## src/rtl/score_board.sv

```systemverilog
// N-player score keeper: counts one point per rising win edge, latches the match
// winner at MAX_SCORE, freezes play and blinks the winner's active-low digit.

module score_board_digit #(
  parameter int SCORE_W = 3
) (
  input  logic [SCORE_W-1:0] value,
  input  logic               blank,
  output logic [6:0]         hex
);
  logic [3:0] v;
  logic [6:0] seg;

  assign v = 4'(value);

  always_comb begin
    seg = 7'b1000000;
    case (v)
      4'h0: seg = 7'b1000000;
      4'h1: seg = 7'b1111001;
      4'h2: seg = 7'b0100100;
      4'h3: seg = 7'b0110000;
      4'h4: seg = 7'b0011001;
      4'h5: seg = 7'b0010010;
      4'h6: seg = 7'b0000010;
      4'h7: seg = 7'b1111000;
      4'h8: seg = 7'b0000000;
      4'h9: seg = 7'b0010000;
      4'hA: seg = 7'b0001000;
      4'hB: seg = 7'b0000011;
      4'hC: seg = 7'b1000110;
      4'hD: seg = 7'b0100001;
      4'hE: seg = 7'b0000110;
      4'hF: seg = 7'b0001110;
      default: seg = 7'b1000000;
    endcase
  end

  assign hex = blank ? 7'b1111111 : seg;
endmodule

module score_board #(
  parameter  int NUM_PLAYERS  = 2,
  parameter  int SCORE_W      = 3,
  parameter  int MAX_SCORE    = 7,
  parameter  int BLINK_CYCLES = 25_000_000,
  localparam int WID          = (NUM_PLAYERS > 2) ? $clog2(NUM_PLAYERS) : 1
) (
  input  logic                           clk,
  input  logic                           reset,
  input  logic                           new_game,
  input  logic [NUM_PLAYERS-1:0]         win,
  output logic [NUM_PLAYERS*SCORE_W-1:0] score,
  output logic [NUM_PLAYERS*7-1:0]       HEX,
  output logic                           game_over,
  output logic [WID-1:0]                 winner,
  output logic                           point
);
  localparam int CW = (BLINK_CYCLES > 1) ? $clog2(BLINK_CYCLES) : 1;

  typedef enum logic {PLAY, OVER} state_t;
  state_t state, state_n;

  logic [NUM_PLAYERS-1:0]              win_q, rise;
  logic [NUM_PLAYERS-1:0][SCORE_W-1:0] sc;
  logic [WID-1:0]                      pidx;
  logic [3:0]                          nhits;
  logic                                accept, hit_max, phase;
  logic [CW-1:0]                       bcnt;

  assign rise = win & ~win_q;

  // Tie rounds (two or more simultaneous edges) score nobody.
  always_comb begin
    pidx  = '0;
    nhits = '0;
    for (int i = 0; i < NUM_PLAYERS; i++) begin
      if (rise[i]) begin
        pidx  = WID'(i);
        nhits = nhits + 4'd1;
      end
    end
  end

  assign accept  = (state == PLAY) && (nhits == 4'd1) && !new_game;
  assign hit_max = (sc[pidx] + SCORE_W'(1)) == SCORE_W'(MAX_SCORE);

  always_ff @(posedge clk) begin
    if (reset) state <= PLAY;
    else       state <= state_n;
  end

  always_comb begin
    state_n = state;
    case (state)
      PLAY:    if (accept && hit_max) state_n = OVER;
      OVER:    state_n = OVER;
      default: state_n = PLAY;
    endcase
    if (new_game) state_n = PLAY;
  end

  always_ff @(posedge clk) begin
    if (reset) begin
      win_q  <= '1;
      sc     <= '0;
      point  <= 1'b0;
      winner <= '0;
      bcnt   <= '0;
      phase  <= 1'b0;
    end else begin
      win_q <= win;
      point <= accept;
      if (new_game) begin
        sc     <= '0;
        winner <= '0;
        bcnt   <= '0;
        phase  <= 1'b0;
      end else if (accept) begin
        sc[pidx] <= sc[pidx] + SCORE_W'(1);
        if (hit_max) begin
          winner <= pidx;
          bcnt   <= '0;
          phase  <= 1'b0;
        end
      end else if (state == OVER) begin
        if (bcnt == CW'(BLINK_CYCLES - 1)) begin
          bcnt  <= '0;
          phase <= ~phase;
        end else begin
          bcnt <= bcnt + CW'(1);
        end
      end
    end
  end

  assign score     = sc;
  assign game_over = (state == OVER);

  for (genvar g = 0; g < NUM_PLAYERS; g++) begin : g_dig
    score_board_digit #(.SCORE_W(SCORE_W)) u_dig (
      .value (sc[g]),
      .blank (game_over && phase && (winner == WID'(g))),
      .hex   (HEX[g*7 +: 7])
    );
  end
endmodule

```

## config.mk

```make
export PLATFORM = asap7
export DESIGN_NAME = score_board
export DESIGN_NICKNAME = d
export VERILOG_FILES = /design/src/rtl/score_board.sv
export SDC_FILE = /design/constraint.sdc
export NUM_CORES = 1
export LEC_CHECK = 0
export BUFFER_PORTS_ARGS = -buffer_cell BUFx2_ASAP7_75t_R
export CAP_MARGIN = 20
export CORE_UTILIZATION = 60
export CORNER = TC
export CTS_CLUSTER_SIZE = 24
export DETAILED_ROUTE_END_ITERATION = 12
export HOLD_SLACK_MARGIN = 12.0
export PLACE_DENSITY_LB_ADDON = 0.05
export SLEW_MARGIN = 20
export SYNTH_ARGS = -nofsm -noshare
export SYNTH_HDL_FRONTEND = slang
export SYNTH_SLANG_ARGS = --single-unit
```

## constraint.sdc

```tcl
# times in ps, capacitances in fF
create_clock -name clk -period 614 [get_ports clk]
set_input_delay 0 -clock clk [delete_from_list [all_inputs] [get_ports clk]]
set_output_delay 0 -clock clk [all_outputs]
set_load 3 [all_outputs]
```

; Word level (Yosys, flattened, before mapping)
; Memory sizes are Yosys's and may differ from the RTL's. A register that Yosys moved wholly into a read port is not among the register bits.
; Cells that the tools add are included.
[word_totals]
romBits = 224
wordCells = 62
out_inout_bits = 23
reg_bits = 37
input_bits = 5
mem_count = 2
[memory_table]
columns = name, words, width, read_ports, rd_clocked_by_memory_dff, wr, line
row1 = (no name shown), 16, 7, 1, 1, 0, 18  ; case (v)
row2 = (no name shown), 16, 7, 1, 1, 0, 18
[op_classes]
mux = 24
n_addsub = 3
n_eq_ne = 4
order_cmp = 2
n_bitwise = 5
n_reduce_logical = 14
[ops]
columns = cell, n
row1 = $mux 25, 4
row2 = $add 25x1->25 const B, 1
row3 = $eq 25x25->1 const B, 1
row4 = $mux 4, 5
row5 = $mux 7, 2
row6 = $mux 3, 3
row7 = $logic_and 1x1->1, 7
row8 = $mux 1, 7
row9 = $bwmux 6, 1
row10 = $add 4x1->4 const B, 1
row11 = $eq 4x1->1 const B, 1
row12 = $reduce_and 2->1, 2
row13 = $reduce_bool 2->1, 2
row14 = $add 3x1->3 const B, 1
row15 = $demux 3 s1, 1
row16 = $eq 3x3->1 const B, 1
row17 = $not 1->1, 3
row18 = $reduce_and 3->1, 1
row19 = $and 2x2->2, 1
row20 = $lt 1x2->1 const B, 1
row21 = $ne 2x1->1 const B, 1
row22 = $not 2->2, 1
row23 = $pmux 1 s2, 1
row24 = $reduce_or 2->1, 1
row25 = other kinds (2), 2

; Depth between registers and ports, before layout
[depth]
ltp_word = 11
mapped_depth = 9
mapped_depth_nobuf = 7

; By module
; Synthesis repeated with hierarchy kept, for this count alone.
[hier_totals]
hier_cells = 247
hier_area_um2 = 30.633
[by_module_without_submodules]
columns = mod, area_per_inst_um2, seq_area_each_um2, cells_per_inst, instances
row1 = score_board, 26.536, 10.789, 205, 1
row2 = score_board_digit at g_dig[1].u_dig, 2.056, 0.000, 21, 1
row3 = score_board_digit at g_dig[0].u_dig, 2.041, 0.000, 21, 1

; Worst setup path after synthesis
; Ideal clock, no wire load.
[synth_timing]
path_kind = register to register
start = register bcnt[12]
end = register bcnt[22]
arrival_time_ps = 294.7
path_slack_ps = 298.5
setup_time_ps = 20.8
path_buffers = 1
stages_incl_launch_ff = 8
required_time_ps = 593.2
synth_period_minus_slack_ps = 315.5
path_cell_list = DFFHQNx1 -> OR5x1 -> OR4x1 -> OR2x2 -> AO21x1 -> BUFx3 -> OR4x1 -> AOI21x1
[synth_via]
elab_chain_cells = 4
elab_cells_between_ends = 5
classes_between = add/sub: 1 / eq/ne: 1 / mux: 3
[synth_lines]
columns = element, line
row1 = "start, declared", 69  ; logic [CW-1:0] bcnt;
row2 = "start signal, assigned", 131  ; bcnt <= bcnt + CW'(1);
row3 = $add 25x1->25 / $eq 25x25->1 (equally long branches), "131, 127"
row4 = $mux 25 (*), 127  ; if (bcnt == CW'(BLINK_CYCLES - 1)) begin
row5 = $mux 25 (*), 126  ; end else if (state == OVER) begin
row6 = $mux 25 (*), 119  ; end else if (accept) begin
; Mark *: on every way between the ends. The rest lies on a longest branch, timed or not. The select of a mux whose other input is x is not followed.
; A chain may end at the register's enable or synchronous reset.

; Final worst setup path
[layout_timing]
start = register state, in the netlist game_over
end = register bcnt[15]
[layout_via]
elab_chain_cells = 5
elab_cells_between_ends = 7
classes_between = eq/ne: 1 / mux: 1 / bitwise: 1 / reduce/logical: 4
[layout_lines]
columns = element, line
row1 = "start, declared", 62  ; state_t state, state_n;
row2 = "start signal, assigned", 90  ; else state <= state_n;
row3 = $not 1->1, -
row4 = $logic_and 1x1->1 (2 in series), 85  ; assign accept = (state == PLAY) && (nhits == 4'd1) && !new_game;
row5 = $ne 2x1->1 (no source line) / $reduce_bool 2->1 (equally long branches), -
row6 = $reduce_and 2->1 (no source line), -
; Several ways; a longest one is shown, not always the timed one.

==> results by stage <==
Run status:
- The flow ran to the end, and the final reports show no timing, DRC or antenna violations.

Yosys:
- The post-synthesis instance area is 36.2 sq um.
- After synthesis, the mean cell area works out to 0.130 sq um.
- Summing the areas of all xor and xnor instances in the mapped netlist gives 4.88% of the synthesized area.
- The number of different library cells used by synthesis comes to 29.
- The flip-flop and latch count after synthesis is 51.
- The adder-cell share of the synthesized area is 0%.
- The number of instances in the synthesized netlist is 278.
- The basic-gate share of the synthesized area counting and, or, nand and nor cells is 32.3%.
- The post-synthesis net count is 283.
- The sequential area share after synthesis is 41.1%.
- The combinational family with the most area after synthesis is simple AND/OR/NAND/NOR gates.
- The area fraction in compound gates after synthesis is 15.5%.
- For this run, the number of Yosys warnings is 1.

Power:
- The portion of total power attributed to the clock network is 37.4%.
- VDD sags by at most 0.00114 V.
- Net switching is 21.1% of the power.
- The power consumption is 170 uW.
- The reported net switching power is 35.9 uW.
- Sequential cells burn 57.6% of the power.
- The analysis attributes to cell leakage a power of 38.3 nW.
- The power density over the cells is 4170 nW/um^2.
- The total internal power is 134 uW.
- The share of total power dissipated in combinational logic is 5.0%.

Die:
- The floorplan step set the die height to 9.77 um.
- The core region is 58.4 sq um.
- 28 I/O pins were placed.
- The die covers 95.4 sq um.
- Once the floorplan was initialized, standard cells occupied 62.0% of the core.
- The floorplan has 28 rows.
- The die is 9.77 um wide.

Worst setup path:
- In this design, the stage delay of the slowest critical-path cell is 112 ps.
- The data required time of the worst path is 660 ps.
- In this run the critical register-to-register path is captured at bcnt[15].
- In this run the critical register-to-register path is launched from game_over.
- At the worst endpoint, the arrival time is 421 ps.
- Measured in cells, the most critical reg-to-reg path has a length of 5.
- The critical path start-end classification is flop to flop.
- The cell with the largest stage delay on the worst path is DFFHQNx1_ASAP7_75t_R.
- The signal on the critical path passes through NAND2x1, AO221x1, AO21x1, OR3x1, AND3x1.
- The setup check on the worst reg-to-reg path leaves a slack of 238 ps.
- The sort of element at the end of the critical path is a flop.
- Along the worst path, the maximum fanout reaches 18.
- The worst setup path is launched from a flop.

Clock network:
- The H-tree generated during clock tree synthesis spans 2 levels.
- The CTS buffer count is 5.
- The longest clock path from root to sink contains 2 buffers.
- The clock-pin transition on the worst setup and hold timing paths is 46 ps.
- Post-CTS repair changed the size of 0 cells.
- TritonCTS built the clock tree.
- The cell at the root of the clock tree is BUFx2_ASAP7_75t_R.
- The worst-skew pair later-pin latency is 58 ps.
- The count of buffers added by post-CTS timing repair for setup is 0.
- The CTS sink count is 51.

Placed design:
- The number of placed instances, taps included, is 348.
- The routability congestion estimate from global placement is 0.532.
- In this run the tool buffered the top-level ports with 27 buffer cells.
- The wire-length estimate of the detail-placed layout is 405 um.

Min path:
- For hold timing, the worst endpoint is point.
- The cell count of the worst hold path is 6.
- In this run the most critical hold path is launched from reset.
- The classification of the worst-slack hold path is input pin to flop.

Cells and area:
- The final standard cell utilization of the core is 70.0%.
- From synthesis to final layout, the design area changed by 12.9%.
- The multi-input combinational cell area is 19.1 sq um.
- The sequential cells in the finished layout cover a total of 14.9 sq um.
- The non-filler instance count after layout is 370.
- The ratio of cells with drive above 1 in the final layout is 33.1%.
- The final-layout fill cell count is 293.
- The number of diodes is 0.
- For this run, the post-layout net count is 318.

Route:
- For this run, the detailed router's first-pass iteration total came to 3.
- In the routed design, unresolved DRC markers number 0.
- After detailed routing, the average wire length per cell comes to 1.51 um.
- Dividing the detail-routed via count by the number of cells gives 6.52.
- For this block, the initial DRC count from the detailed router was 15.
- Wires add up to 559 um.
- The total via count in the routed design is 2411.
- In this run the remaining antenna-violating nets after routing total 0.

Timing:
- Setup repair after global routing left no endpoint under its margin.
- The number of max-slew violations in the final report was 0.
- The final period demand of the worst path is 376 ps.
- Between clock sinks in the finished design, the worst skew comes to 6.00 ps.
- The number of setup violations in the final report is 0.
- For the final routed database, the setup TNS stands at 0 ps.
- The final clock period utilization by the worst path is 61.2%.
- The final hold violation count is 0.
- The worst max-slew margin expressed relative to the limit is 56.5%.
- The fmax is 2660 MHz.
- The worst-margin pin slew is 139 ps.

Flow run:
- Across the run, the number of max-cap violations was 0.

Global routing:
- The overflow left after global routing is 0.
- Entering global routing, the biggest net connects 19 pins.
- The first global-routing pass estimated 951 um of wire.
- Global routing used 7.51% of the available tracks across all layers.
- The number of global-route vias before repair is 2326.
==> layer usage <==
metal	global-route usage [%]	routed length [um]
M7	0	0
M6	0	0
M5	2.55	18
M4	2.61	32
M3	16.2	291
M2	15.0	217
==> power by group through the flow <==
stage	sequential [mW]	clock [mW]	combinational, mW
final	0.0981	0.0637	0.00849
after global routing	0.0981	0.0667	0.00890
after CTS	0.0981	0.0644	0.00844
after detailed placement	0.103	0	0.00702
after global placement	0.103	0	0.00698
after floorplan	0.103	0	0.00579
==> per-stage QoR <==
step / hold slack [ps] / setup WS, ps / cell area (sq um)
floorplan: -2.59 / 298 / 36.2
global placement: 23.5 / 251 / 38.7
detailed placement: 24.0 / 243 / 38.7
CTS: 15.3 / 237 / 40.8
global route: 16.6 / 219 / 40.8
finish: 19.4 / 238 / 40.8
==> cells in the mapped netlist (all sizes together) <==
cell | number | share of area [%]
NOR3 | 2 | 0.89
INV | 27 | 3.3
XOR2 | 2 | 0.89
NAND2 | 34 | 8.2
AO21 | 17 | 4.1
NOR2 | 7 | 1.7
AO32 | 1 | 0.36
AO211 | 2 | 1.3
OAI22 | 1 | 0.40
AO221 | 1 | 0.40
AND3 | 17 | 4.1
OA211 | 5 | 1.6
XNOR2 | 9 | 4.0
AND4 | 3 | 0.85
OR3 | 12 | 2.9
BUF | 13 | 2.9
AND2 | 18 | 4.4
DFFHQN | 51 | 41
AOI21 | 7 | 2.3
OAI21 | 13 | 4.2
OR2 | 11 | 2.7
OA21 | 3 | 0.85
OR5 | 8 | 2.6
AND5 | 1 | 0.32
OR4 | 13 | 3.7
==> critical path, delay by kind of cell (launching register included) <==
family / cells / cell delay, ps
DFF: 1 / 112
and+or+nand+nor: 3 / 99
AOI/OAI and AO/OA: 2 / 149
==> repair_timing <==
item	in CTS	in global routing
setup endpoints to repair	0	0
hold endpoints to repair	9	0
hold buffers	14	0
==> kinds of logic (layout without fill, tap and decap cells) <==
| family | count (synthesis) | after routing |
|---|---|---|
| XOR/XNOR | 11 | 11 |
| buffers and inverters | 40 | 76 |
| AO/OA/AOI/OAI | 50 | 50 |
| flip-flops | 51 | 51 |
| AND/OR/NAND/NOR | 126 | 126 |
==> cell type report <==
type	instances	area share, %
inverters	27	2.96
multi-input cells	187	46.7
repair buffers	41	7.32
clock buffers	8	2.64
well taps	56	4.00
flip-flops and latches	51	36.4
==> registers in the layout (all words and copies together) (netlist names) <==
register / cells
winner: 1
g_dig.u_dig.seg: 14
point: 1
game_over: 1
bcnt: 25
win_q: 2
phase: 1
score: 6
==> worst max path at each step <==
stage	end	slack [ps]	cells after the start	startpoint
floorplan	bcnt[22]	298	7	bcnt[12]
global placement	bcnt[15]	251	5	game_over
detailed placement	bcnt[15]	243	5	game_over
CTS	bcnt[15]	237	5	game_over
global route	bcnt[15]	219	5	game_over
finish	bcnt[15]	238	5	game_over
==> layout by cell type, fill, tap and decap left out, types with 2 or more instances in the layout <==
master	count
BUFx2_ASAP7_75t_R	47
INVx2_ASAP7_75t_R	2
NOR2x1_ASAP7_75t_R	7
AO21x1_ASAP7_75t_R	17
OR4x1_ASAP7_75t_R	11
OR2x2_ASAP7_75t_R	11
AND3x1_ASAP7_75t_R	17
AND4x1_ASAP7_75t_R	3
XNOR2x2_ASAP7_75t_R	9
OR3x1_ASAP7_75t_R	12
AOI21x1_ASAP7_75t_R	7
AO211x2_ASAP7_75t_R	2
XOR2x2_ASAP7_75t_R	2
NOR3x1_ASAP7_75t_R	2
OR5x1_ASAP7_75t_R	8
OA21x2_ASAP7_75t_R	3
OR4x2_ASAP7_75t_R	2
OAI21x1_ASAP7_75t_R	13
AND2x2_ASAP7_75t_R	18
DFFHQNx1_ASAP7_75t_R	51
OA211x2_ASAP7_75t_R	5
NAND2x1_ASAP7_75t_R	34
INVx1_ASAP7_75t_R	25
(Power assumes the default switching activity.)
